$ cat src/rtl/muldiv_pkg.sv
// Shared constants and types for the iterative RV32M multiply/divide engine.
package muldiv_pkg;
  localparam int XLEN_DEF = 32;
  localparam int MUL_BIT  = 10;
  localparam int DIV_BIT  = 11;
  localparam int REM_BIT  = 12;

  typedef enum logic [1:0] {
    IDLE = 2'd0,
    RUN  = 2'd1,
    DONE = 2'd2
  } state_e;
endpackage

$ cat src/rtl/muldiv_step.sv
// One combinational iteration: shift-add multiply step or restoring-divide step.
module muldiv_step
  import muldiv_pkg::*;
#(
  parameter int XLEN = XLEN_DEF
) (
  input  logic            is_mul,
  input  logic [XLEN-1:0] acc,
  input  logic [XLEN-1:0] lo,
  input  logic [XLEN-1:0] opb,
  output logic [XLEN-1:0] acc_nxt,
  output logic [XLEN-1:0] lo_nxt
);
  logic [XLEN:0]   sum;
  logic [XLEN:0]   rem_sh;
  logic [XLEN+1:0] diff;
  logic            unused_diff;

  always_comb begin
    sum    = {1'b0, acc} + (lo[0] ? {1'b0, opb} : '0);
    rem_sh = {acc, lo[XLEN-1]};
    diff   = {1'b0, rem_sh} - {2'b00, opb};
    if (is_mul) begin
      acc_nxt = sum[XLEN:1];
      lo_nxt  = {sum[0], lo[XLEN-1:1]};
    end else if (!diff[XLEN+1]) begin
      // no borrow: the difference is below the divisor, so it fits in XLEN bits
      acc_nxt = diff[XLEN-1:0];
      lo_nxt  = {lo[XLEN-2:0], 1'b1};
    end else begin
      acc_nxt = rem_sh[XLEN-1:0];
      lo_nxt  = {lo[XLEN-2:0], 1'b0};
    end
  end

  assign unused_diff = diff[XLEN];
endmodule

$ cat src/rtl/muldiv_unit.sv
// Iterative unsigned mul/div/rem with start/busy/done; done pulses 32 cycles after accept.
// Starts during RUN or with a non-one-hot op are dropped; no queuing.
module muldiv_unit
  import muldiv_pkg::*;
#(
  parameter int XLEN  = XLEN_DEF,
  parameter int CNT_W = 6
) (
  input  logic              clk,
  input  logic              rst,
  input  logic              start,
  input  logic [12:0]       instructions,
  input  logic [XLEN-1:0]   v1,
  input  logic [XLEN-1:0]   v2,
  output logic              busy,
  output logic              done,
  output logic [2*XLEN-1:0] result,
  output logic              div_by_zero
);
  state_e            state_q, state_d;
  logic [CNT_W-1:0]  cnt_q, cnt_d;
  logic [XLEN-1:0]   acc_q, acc_d, lo_q, lo_d, opb_q, opb_d;
  logic              is_mul_q, is_mul_d, is_rem_q, is_rem_d;
  logic [2*XLEN-1:0] result_q, result_d;
  logic              dbz_q, dbz_d;
  logic [XLEN-1:0]   acc_nxt, lo_nxt;
  logic              accept;
  logic              unused_instr;

  muldiv_step #(.XLEN(XLEN)) u_step (
    .is_mul  (is_mul_q),
    .acc     (acc_q),
    .lo      (lo_q),
    .opb     (opb_q),
    .acc_nxt (acc_nxt),
    .lo_nxt  (lo_nxt)
  );

  assign accept = start && (state_q != RUN) && $onehot(instructions[REM_BIT:MUL_BIT]);
  assign unused_instr = ^instructions[MUL_BIT-1:0];

  always_comb begin
    state_d  = state_q;
    cnt_d    = cnt_q;
    acc_d    = acc_q;
    lo_d     = lo_q;
    opb_d    = opb_q;
    is_mul_d = is_mul_q;
    is_rem_d = is_rem_q;
    result_d = result_q;
    dbz_d    = dbz_q;
    case (state_q)
      RUN: begin
        acc_d = acc_nxt;
        lo_d  = lo_nxt;
        cnt_d = cnt_q + 1'b1;
        if (cnt_q == CNT_W'(XLEN-1)) begin
          state_d = DONE;
          dbz_d   = !is_mul_q && (opb_q == '0);
          if (is_mul_q) result_d = {acc_nxt, lo_nxt};
          else          result_d = {{XLEN{1'b0}}, (is_rem_q ? acc_nxt : lo_nxt)};
        end
      end
      DONE:    state_d = IDLE;
      default: state_d = IDLE;
    endcase
    // accept overrides the DONE->IDLE step so back-to-back ops lose no cycle
    if (accept) begin
      state_d  = RUN;
      cnt_d    = '0;
      acc_d    = '0;
      lo_d     = v1;
      opb_d    = v2;
      is_mul_d = instructions[MUL_BIT];
      is_rem_d = instructions[REM_BIT];
      dbz_d    = 1'b0;
    end
  end

  always_ff @(posedge clk or posedge rst) begin
    if (rst) begin
      state_q  <= IDLE;
      cnt_q    <= '0;
      acc_q    <= '0;
      lo_q     <= '0;
      opb_q    <= '0;
      is_mul_q <= 1'b0;
      is_rem_q <= 1'b0;
      result_q <= '0;
      dbz_q    <= 1'b0;
    end else begin
      state_q  <= state_d;
      cnt_q    <= cnt_d;
      acc_q    <= acc_d;
      lo_q     <= lo_d;
      opb_q    <= opb_d;
      is_mul_q <= is_mul_d;
      is_rem_q <= is_rem_d;
      result_q <= result_d;
      dbz_q    <= dbz_d;
    end
  end

  assign busy        = (state_q == RUN);
  assign done        = (state_q == DONE);
  assign result      = result_q;
  assign div_by_zero = dbz_q;
endmodule

$ cat config.mk
export PLATFORM = asap7
export DESIGN_NAME = muldiv_unit
export DESIGN_NICKNAME = d
export VERILOG_FILES = /design/src/rtl/muldiv_pkg.sv /design/src/rtl/muldiv_step.sv /design/src/rtl/muldiv_unit.sv
export SDC_FILE = /design/constraint.sdc
export NUM_CORES = 1
export LEC_CHECK = 0
export BUFFER_PORTS_ARGS = -buffer_cell BUFx4_ASAP7_75t_R
export CORE_UTILIZATION = 40
export CORNER = TC
export DETAILED_ROUTE_END_ITERATION = 16
export PLACE_DENSITY = 0.69
export SLEW_MARGIN = 10
export SYNTH_ARGS = -nofsm -noshare
export SYNTH_HDL_FRONTEND = slang
export SYNTH_HIERARCHICAL = 1
export SYNTH_MINIMUM_KEEP_SIZE = 0
export SYNTH_SLANG_ARGS = --single-unit
$ cat constraint.sdc
# times in ps, capacitances in fF
create_clock -name clk -period 755 [get_ports clk]
set_clock_uncertainty 10 [all_clocks]
set_input_delay 151 -clock clk [delete_from_list [all_inputs] [get_ports clk]]
set_output_delay 151 -clock clk [all_outputs]
set_load 1 [all_outputs]
## Yosys cells after proc, flatten, opt, wreduce, memory -nomap -nowiden

Index checks and enable logic that the tools add are counted.
W data, S select, Z words.

| storage, ports and cells | value |
|---|---|
| output and inout port bits | 67 |
| bits in registers | 171 |

| cells by class | value |
|---|---|
| $add $sub $neg | 5 |
| eq/ne operators | 6 |
| reduce and logical (&&, ||, !) cells | 9 |
| mux-type cells | 19 |

Operators by type and width:

| cell | count |
|---|---|
| $mux W32 | 9 |
| $mux W64 | 1 |
| $sub A33 B32 Y34 | 1 |
| $add A32 B33 Y33 | 1 |
| $logic_not A32 Y1 | 1 |
| $mux W6 | 2 |
| $add A6 B1 Y6 const B | 1 |
| $eq A6 B5 Y1 const B | 1 |
| $mux W2 | 3 |
| $eq A2 B1 Y1 const B | 2 |
| $mux W1 | 4 |
| $reduce_and A2 Y1 | 2 |
| $reduce_bool A2 Y1 | 2 |
| $logic_and A1 B1 Y1 | 3 |
| $ne A3 B1 Y1 const B | 1 |
| $add A1 B1 Y2 | 1 |
| $add A2 B1 Y2 | 1 |
| $eq A2 B2 Y1 const B | 1 |
| $ne A2 B1 Y1 const B | 1 |
| $logic_not A1 Y1 | 1 |

## Depth between registers and ports, before layout

Gate-level depths: netlist of run 1.

| logic depth | value |
|---|---|
| depth in word-level cells | 6 |
| gate-level depth with buffers | 21 |
| gate-level depth less buffers | 17 |

## Hierarchy

Netlist of run 1, hierarchy kept.

Modules (own cells, without submodules):

| module | area an instance (µm²) | instances | cells an instance |
|---|---|---|---|
| muldiv_unit | 118.856 | 1 | 838 |
| muldiv_step | 96.432 | 1 | 914 |

## Worst setup path after synthesis of run 1

OpenSTA, ideal clock, no wires.

| path | value |
|---|---|
| path type | register to register |
| start | register lo_q[0] |
| end | register result_q[31], in the netlist result[31] |
| arrival | 644.0 ps |
| clock period less this slack | 678.4 ps |
| slack | 76.6 ps |
| buffers on the path | 5 |
| stages on the path, launching flop included | 22 |
| data required time | 720.6 ps |
| path through | DFFASRHQNx1 -> INVx1 -> BUFx6f -> BUFx2 -> BUFx2 -> BUFx2 -> BUFx2 -> NAND2x1 -> FAx1 -> MAJx2 -> AO222x2 -> AND5x1 -> OAI21x1 -> OA211x2 -> OA21x2 -> OAI21x1 -> AO221x1 -> AND3x1 -> INVx1 -> OR3x1 -> OA211x2 -> AOI21x1 |

| on the way | value |
|---|---|
| cells in the longest elaborated chain, start to end | 5 |

RTL lines:

| what | RTL line | text |
|---|---|---|
| start: declaration | muldiv_unit.sv:22 | `logic [XLEN-1:0] acc_q, acc_d, lo_q, lo_d, opb_q, opb_d;` |
| start signal: assignment | muldiv_unit.sv:95 | `lo_q <= lo_d;` |
| $mux W32 | muldiv_step.sv:20 | `sum = {1'b0, acc} + (lo[0] ? {1'b0, opb} : '0);` |
| $add A32 B33 Y33 | muldiv_step.sv:20 |  |
| $mux W32 | muldiv_step.sv:23 | `if (is_mul) begin` |
| named net acc_nxt[31] | muldiv_unit.sv:26 | `logic [XLEN-1:0] acc_nxt, lo_nxt;` |
| $mux W32 | muldiv_unit.sv:61 | `else result_d = {{XLEN{1'b0}}, (is_rem_q ? acc_nxt : lo_nxt)};` |
| $mux W64 | muldiv_unit.sv:60 | `if (is_mul_q) result_d = {acc_nxt, lo_nxt};` |
| end signal: assignment | muldiv_unit.sv:99 | `result_q <= result_d;` |
| end: declaration | muldiv_unit.sv:24 | `logic [2*XLEN-1:0] result_q, result_d;` |

The timed path passes the listed nets, and every way through them passes these cells.
A chain may end at the register's enable or synchronous reset.

## Worst setup path after layout of run 1

| path | value |
|---|---|
| start | register opb_q[0] |
| end | register result_q[31], in the netlist result[31] |

| on the way | value |
|---|---|
| cells in the longest elaborated chain, start to end | 5 |

RTL lines:

| what | RTL line | text |
|---|---|---|
| start: declaration | muldiv_unit.sv:22 |  |
| start signal: assignment | muldiv_unit.sv:96 | `opb_q <= opb_d;` |
| $sub A33 B32 Y34 / $mux W32 (equally long branches) | muldiv_step.sv:22, muldiv_step.sv:20 |  |
| $mux W32 / $add A32 B33 Y33 (equally long branches) | muldiv_step.sv:26, muldiv_step.sv:20 |  |
| $mux W32 * | muldiv_step.sv:23 |  |
| named net acc_nxt[31] | muldiv_unit.sv:26 |  |
| $mux W32 * | muldiv_unit.sv:61 |  |
| $mux W64 * | muldiv_unit.sv:60 |  |

The timed path passes the listed nets; every way through them passes the cells marked *.

==> metrics.cfg, run 1 <==
[worst_setup_path]
critical-path-slowest-cell=DFFASRHQNx1
r2r_slack_ps=142
crit_type=register to register
end_kind=register
timing.rr.start=opb_q[0]
worstRegToRegCells=17
crit_chain=INVx1, AND2x2, NAND2x1, FAx1, MAJx2, AO222x2, AND5x1, OAI21x1, OA211x2, OA21x2, OAI21x1, AO221x1, AND3x1, INVx1, OR3x1, OA211x2, AOI21x1
required_ps=803
cp.arrival_ps=661
cp_max_fo=5
max_stage_delay_ps=60
r2r_end=result[31]
cp-start-kind=register

[detailed_routing]
drc=0
wl_per_cell_um=2.41
via_per_inst=7.70
drt-pass1-iter-count=4
ant_nets=0
num_vias=16511
totalWireLength_um=5160
drtIter0Drc=394

[timing]
relSlewSlack_pct=18.1
worst_pin_slew_ps=262
hold_viol_final=0
slew_violations=0
fin_crit_ps=613
setup_tns_ps=0
max_freq_mhz=1630
timing.final.crit_share_pct=81.2
setup_viol=0
rsz0062_at_grt=no

[synth]
ys_top_cells_by_area=DFFASRHQNx1, XNOR2x2, AND2x2
ys_async_sr_fraction_pct=100
ys_top_cells_by_count=INVx1, AND2x2, AO21x1
synth_seq_cells=171
ys_seq_area_share_pct=30.1
synth.most_common_cell=INVx1
synth_flop_cell=DFFASRHQNx1
synth_top_area_share_pct=30.1
yosys.area.top_type=DFFASRHQNx1
ys_types=44
synth_cells=1752
synth_warnings=33
synth_area_sq_um=215
syn_area_per_cell_sq_um=0.123

[global_routing]
grt_max_degree=108
overflow=0
grt_pass1_wl_um=7850
grtUsageTotal_pct=9.63
grt_pass1_vias=14537

[layout]
drive_above_1_share_pct=41.7
layout.cells.non_filler=2145
final_nets=2044
n_antenna_cell=0
areaGrowthSynthToFinish_pct=12.2
fillCellCount=2666

[floorplanning]
row_count=85
start_util_pct=40.5
die_w_um=25.2
coreArea_sq_um=532
fp.dieH_um=25.2
die_area_sq_um=635
ioPinCount=147

[clocking]
cts_hold_buf=0
post-cts-setup-buffers=0
cts_max_path_buffers=2
clock_latency_ps=89
clock-sinks=171
cts_tree=done
cts-resized-gates=0
root_buffer=BUFx8
cts_buffers=17
path_clk_slew_ps=16
htreeDepth=4

[worst_hold_path]
hp-class=register to register
holdPathStages=1
min_from=result[0]
min_to=result[0]

[place]
port-buffer-count=136
place_congestion=0.602
dpl.hpwl_um=3820
dp_cells=2113

[outcome]
status=completed

[run]
cap_violations=0

cell usage in the layout (no fill, tap or decap), drive strengths merged:
cell and n:
AO21 190, MAJ 52, TIEHI 171, NOR3 5, AO32 38, AOI221 3, OAI21 24, NOR2 31
OR4 14, XNOR2 116, OA22 3, AND4 13, OA31 9, OR2 51, AOI211 4, OR5 1
INV 243, AND3 75, AOI22 6, OA211 55, OA222 1, AND5 9, XOR2 16, AO22 6
OA21 134, AND2 186, FA 2, DFFASRHQN 171, NAND2 66, OR3 56, CKINVDC 6, AOI21 28
NAND3 5, AO222 1, AO221 11, BUF 173
how the worst max path moves through the flow:
stage	startpoint	to	cells past startpoint
after floorplan	lo_q[0]	result[31]	21
after global placement	opb_q[0]	result[31]	17
after detailed placement	opb_q[0]	result[31]	17
after CTS	opb_q[0]	result[31]	17
after global routing	opb_q[0]	result[31]	17
final	opb_q[0]	result[31]	17
stage by stage:
| step | cell area [sq um] | worst slack [ps] | hold slack (ps) | utilization [%] |
|---|---|---|---|---|
| floorplan | 223 | 76.6 | 46.0 | - |
| global placement | 233 | 160 | 48.3 | 43.8 |
| detailed placement | 233 | 156 | 48.8 | 43.8 |
| CTS | 241 | 151 | 48.5 | 45.4 |
| global route | 241 | 128 | 49.5 | 45.4 |
| finish | 241 | 142 | 48.3 | 45.4 |
critical path, delay by kind of cell (launching register included):
kind,cells,cell delay [ps]
AOI/OAI and AO/OA,8,218
and+or+nand+nor,5,164
buffers and inverters,2,41
DFF,1,60
adders and majority gates,2,86
metal layers:
layer	wire length [um]	track usage, %	vias up
M7	0	0	-
M6	0	0	0
M5	71	1.48	0
M4	525	2.69	77
M3	2470	18.8	1025
M2	2100	24.1	9291
M1	-	-	6118
cell families (layout without fill, tap and decap cells):
group                    after synthesis  count (layout)  share of synthesized area, %
flip-flops                           171             171                          30.1
AND/OR/NAND/NOR                      512             512                          21.5
XOR/XNOR                             132             132                          9.86
buffers and inverters                369             422                          9.73
other                                  1             171                        0.0203
AO/OA/AOI/OAI                        513             513                          25.4
adder cells (fa/ha/maj)               54              54                          3.36
flip-flops by register name, indices dropped and copies added, names as in the netlist:
signal,count
result,64
acc_q,32
lo_q,32
opb_q,32
cnt_q,6
state_q,2
div_by_zero,1
is_mul_q,1
is_rem_q,1
layout make-up:
cell class / count / area, sq um / share of cell area [%]
Inverter: 236 / 10.5 / 4.33
Tie cell: 171 / 7.48 / 3.10
Multi-Input combinational cell: 1211 / 129 / 53.6
Tap cell: 170 / 4.96 / 2.05
Clock buffer: 19 / 5.72 / 2.37
Sequential cell: 171 / 64.8 / 26.8
Timing Repair Buffer: 154 / 15.8 / 6.55
Clock inverter: 13 / 2.76 / 1.14
Power of run 1 is left out: the tool's default activity adds up to more than one toggle a clock period on the data nets, which glitch-free logic cannot reach.
==> run 2: changes to the inputs <==
--- a/config.mk
+++ b/config.mk
@@ -9,7 +9,7 @@
 export CORE_UTILIZATION = 40
 export CORNER = TC
 export DETAILED_ROUTE_END_ITERATION = 16
-export PLACE_DENSITY = 0.69
+export PLACE_DENSITY = 0.71
 export SLEW_MARGIN = 10
 export SYNTH_ARGS = -nofsm -noshare
 export SYNTH_HDL_FRONTEND = slang
==> constraint.sdc (replaced) <==
# times in ps, capacitances in fF
create_clock -name clk -period 550 [get_ports clk]
set_clock_uncertainty 10 [all_clocks]
set_input_delay 110 -clock clk [delete_from_list [all_inputs] [get_ports clk]]
set_output_delay 110 -clock clk [all_outputs]
set_load 1 [all_outputs]
==> run 2 against run 1 <==
Die area unchanged. Final area increased by 2.9%. Worst hold slack gained 0.13 ps. Critical path depth increased by 1. Sequential share of layout area fell by 0.77 points. First-iteration DRC count is 5.8% higher. Critical endpoint is now result[27]. Largest cell class unchanged.
==> metrics.cfg, run 2 (synthesized netlist as in run 1, its figures left out) <==
[floorplanning]
ioPinCount=147
die_w_um=25.2
coreArea_sq_um=532
die_area_sq_um=635
fp.dieH_um=25.2
row_count=85
start_util_pct=40.5

[timing]
hold_viol_final=0
max_freq_mhz=1840
timing.final.crit_share_pct=98.8
worst_pin_slew_ps=209
setup_viol=0
whs_ps=48.4
setup_tns_ps=0
rsz0062_at_grt=yes
slew_violations=0
fin_crit_ps=544
relSlewSlack_pct=34.6

[global_routing]
grtUsageTotal_pct=9.87
overflow=0
grt_max_degree=74
grt_pass1_wl_um=8060
grt_pass1_vias=15037

[worst_hold_path]
min_from=result[0]
hp-class=register to register

[layout]
post-route-util_pct=46.8
drive_above_1_share_pct=44.5
stdcell_area_sq_um=249
areaGrowthSynthToFinish_pct=15.5
final_nets=2127
n_antenna_cell=0
final_common_cell=INVx1
largest_register_ffs=64
final_cell_mix=INVx1, AND2x2, AO21x1

[worst_setup_path]
crit_chain=INVx2, AND2x4, NAND2x2, FAx1, MAJx2, AO222x2, AND5x2, OAI21x1, OA211x2, OA21x2, BUFx3, OA21x2, XNOR2x1, NAND2x1, OA31x2, AND2x2, OR3x1, OA21x2
end_kind=register
critical-path-slowest-cell=DFFASRHQNx1
timing.rr.start=opb_q[0]
cp_common_cell=OA21x2
required_ps=599
crit_type=register to register
cp-start-kind=register
max_stage_delay_ps=65
cp_max_fo=4
cp.arrival_ps=593
critPathBufInv=2
startpoint=opb_q[0]
cp_top_family=compound AO/OA/AOI/OAI gates

[place]
place_congestion=0.592
placedInstanceArea_sq_um=240
dpl.hpwl_um=4010
port-buffer-count=136

[detailed_routing]
via_per_inst=7.56
ant_nets=0
drt-pass1-iter-count=4
drc=0
totalWireLength_um=5280
drtIter0Drc=417
num_vias=16849
wl_per_cell_um=2.37

[outcome]
status=completed

[clocking]
root_buffer=BUFx8
cts_buffers=17
htreeDepth=4
path_clk_slew_ps=14
clock_latency_ps=82
cts_tree=done
cts_max_path_buffers=2
clock-sinks=171

[run]
cap_violations=0

[run 2: path summary, 6_finish.rpt]
check	endpoint	slack, ps	depth (start not counted)
setup / recovery	result[27]	6	18
hold / removal	result[0]	48	1
setup reg to reg	result[27]	6	18
hold reg to reg	result[0]	48	1
max in group asynchronous	opb_q[21]	329	3
min in group asynchronous	result[5]	51	2
[run 2: layout make-up]
cell class	count	area, sq um
Tap cell	170	4.96
Multi-Input combinational cell	1211	130
Timing Repair Buffer	237	23.4
Fill cell	2661	283
Clock buffer	20	5.76
Clock inverter	12	1.50
Sequential cell	171	64.8
Tie cell	171	7.48
Inverter	236	10.5
[run 2: routing by layer]
metal | track usage [%] | wire, um
M7 | 0 | 0
M6 | 0 | 0
M3 | 19.3 | 2500
M5 | 1.68 | 89
M2 | 24.7 | 2150
M4 | 2.49 | 539
[run 2: repair_timing]
item | CTS | global route
resized for setup | 5 | 10
pin swaps | 5 | 8
hold buffers | 0 | 0
setup buffers | 1 | 2
setup endpoints to repair | 3 | 15
[run 2: stage by stage]
stage / instances / setup slack (ps)
after floorplan: 1922 / -37.7
after global placement: 2193 / 0.658
after detailed placement: 2193 / -1.53
after CTS: 2226 / -1.12
after global routing: 2228 / -4.26
final: 2228 / 6.46
[run 2: worst register-to-register path: stages, from the launching register on]
cell	delay, ps
DFFASRHQNx1	65
INVx2	17
AND2x4	24
NAND2x2	10
FAx1	41
MAJx2	37
AO222x2	31
AND5x2	36
OAI21x1	13
OA211x2	39
OA21x2	31
BUFx3	21
OA21x2	25
XNOR2x1	21
NAND2x1	11
OA31x2	34
AND2x2	20
OR3x1	15
OA21x2	22
Power of run 2 is left out for the same reason.
==> run 3: changes to the inputs <==
--- a/config.mk
+++ b/config.mk
@@ -9,7 +9,6 @@
 export CORE_UTILIZATION = 40
 export CORNER = TC
 export DETAILED_ROUTE_END_ITERATION = 16
-export PLACE_DENSITY = 0.71
 export SLEW_MARGIN = 10
 export SYNTH_ARGS = -nofsm -noshare
 export SYNTH_HDL_FRONTEND = slang
==> run 3 against run 2 <==
The flow now finishes with violations (setup timing). Global-route usage rose by 0.47 points. Maximum frequency fell by 1.9%. Setup slack got worse by 10 ps. Worst hold slack improved by 0.94 ps. First-iteration DRC count fell by 25%. Largest cell class unchanged. Die area did not move. Via count fell by 0.35%. Final cell count did not move. Critical path type unchanged. Utilization rose by 0.16 points. Critical endpoint is now result[31]. Critical path depth fell by 1.
==> metrics.cfg, run 3 (synthesized netlist as in run 1, its figures left out) <==
[run]
cap_violations=0

[global_routing]
grt_max_degree=79
overflow=0
grt_pass1_wl_um=8270
grtUsageTotal_pct=10.3
grt_pass1_vias=14926

[detailed_routing]
via_per_inst=7.54
drt-pass1-iter-count=4
totalWireLength_um=5450
num_vias=16790
drc=0
ant_nets=0
wl_per_cell_um=2.44
drtIter0Drc=313

[layout]
areaGrowthSynthToFinish_pct=15.9
final_cell_mix=INVx1, AND2x2, AO21x1
fillCellCount=2802
n_antenna_cell=0
final_common_cell=INVx1
post-route-util_pct=46.9
largest_register_ffs=64
drive_above_1_share_pct=44.4
final_nets=2127

[timing]
relSlewSlack_pct=15.8
setup_viol=1
worst_slack_ps=-3.84
max_freq_mhz=1810
rsz0062_at_grt=yes
worst_pin_slew_ps=269
timing.final.crit_share_pct=101
hold_viol_final=0
fin_crit_ps=554
slew_violations=0

[place]
port-buffer-count=136
place_congestion=0.610
dpl.hpwl_um=4100
place_ws_ps=5.58

[clocking]
cts_max_path_buffers=2
cts_buffers=17
path_clk_slew_ps=15
cts_tree=done
clock_latency_ps=89
cts_hold_buf=0
root_buffer=BUFx8
htreeDepth=4
clock-sinks=171

[floorplanning]
die_w_um=25.2
die_area_sq_um=635
row_count=85
start_util_pct=40.5
ioPinCount=147
fp.dieH_um=25.2
coreArea_sq_um=532

[worst_setup_path]
cp_max_fo=4
critical-path-slowest-cell=DFFASRHQNx1
max_stage_delay_ps=62
critPathBufInv=2
required_ps=594
cp.arrival_ps=598
end_kind=register
cp-start-kind=register
crit_type=register to register
cp_top_family=compound AO/OA/AOI/OAI gates
crit_chain=INVx1, AND2x2, NAND2x1, FAx1, MAJx2, AO222x2, AND5x2, OAI21x1, OA211x2, OA21x2, OAI21x1, AO221x1, AND3x1, INVx1, OR3x1, OA211x2, AOI21x1

[worst_hold_path]
hp-class=register to register

[outcome]
status=complete, but fails checks
violations=setup timing

-- run 3: changes by cell type in the layout (fill, tap and decap cells not counted), moves of 2 or more --
cell	previous run	this run
CKINVDCx6p67	0	2
INVx5	4	1
AND2x4	2	0
BUFx6f	6	9
INVx6	4	2
INVx4	2	4
BUFx4f	2	0
-- run 3: cell type report --
type	count	area, sq um	area share [%]
Multi-Input combinational cell	1211	130	52.1
Sequential cell	171	64.8	26.0
Clock buffer	17	5.31	2.13
Clock inverter	15	2.97	1.19
Tie cell	171	7.48	3.00
Inverter	236	10.5	4.20
Tap cell	170	4.96	1.99
Timing Repair Buffer	237	23.4	9.36
-- run 3: metrics by stage --
stage | area, sq um | instances | setup TNS (ps) | hold slack [ps]
after floorplan | 224 | 1922 | -118 | 46.0
after global placement | 241 | 2193 | 0 | 48.5
after detailed placement | 241 | 2193 | 0 | 47.9
after CTS | 249 | 2226 | -6.20 | 48.3
after global routing | 249 | 2228 | -40.6 | 47.5
final | 249 | 2228 | -3.84 | 49.3
-- run 3: routing by layer --
layer	vias up	routed length (um)	GRT usage [%]
M5	0	92	1.84
M7	-	0	0
M4	96	468	3.06
M1	6284	-	-
M2	9484	2390	26.4
M3	926	2500	19.4
M6	0	0	0
-- run 3: path summary, 6_finish.rpt --
check | from | to | slack [ps] | cells after the start
max | opb_q[0] | result[31] | -4 | 17
min | result[0] | result[0] | 49 | 1
max reg2reg | opb_q[0] | result[31] | -4 | 17
min reg2reg | result[0] | result[0] | 49 | 1
max in group asynchronous | rst | acc_q[23] | 330 | 3
min in group asynchronous | rst | result[5] | 53 | 2
-- run 3: timing repair --
item                                    in CTS  in global routing
endpoints found under the setup margin       4                  8
cloned                                       0                  0
gates resized for setup                      0                  7
setup buffers                                1                  2
pin swaps                                    3                  2
-- run 3: worst reg2reg max path, delay by kind of cell, from the launching register on --
kind            cells  stage delay, ps
simple gates        5             133
compound gates      8             214
buf+inv             2              29
fa+ha+maj           2              75
flops               1              62
Power of run 3 is left out for the same reason.
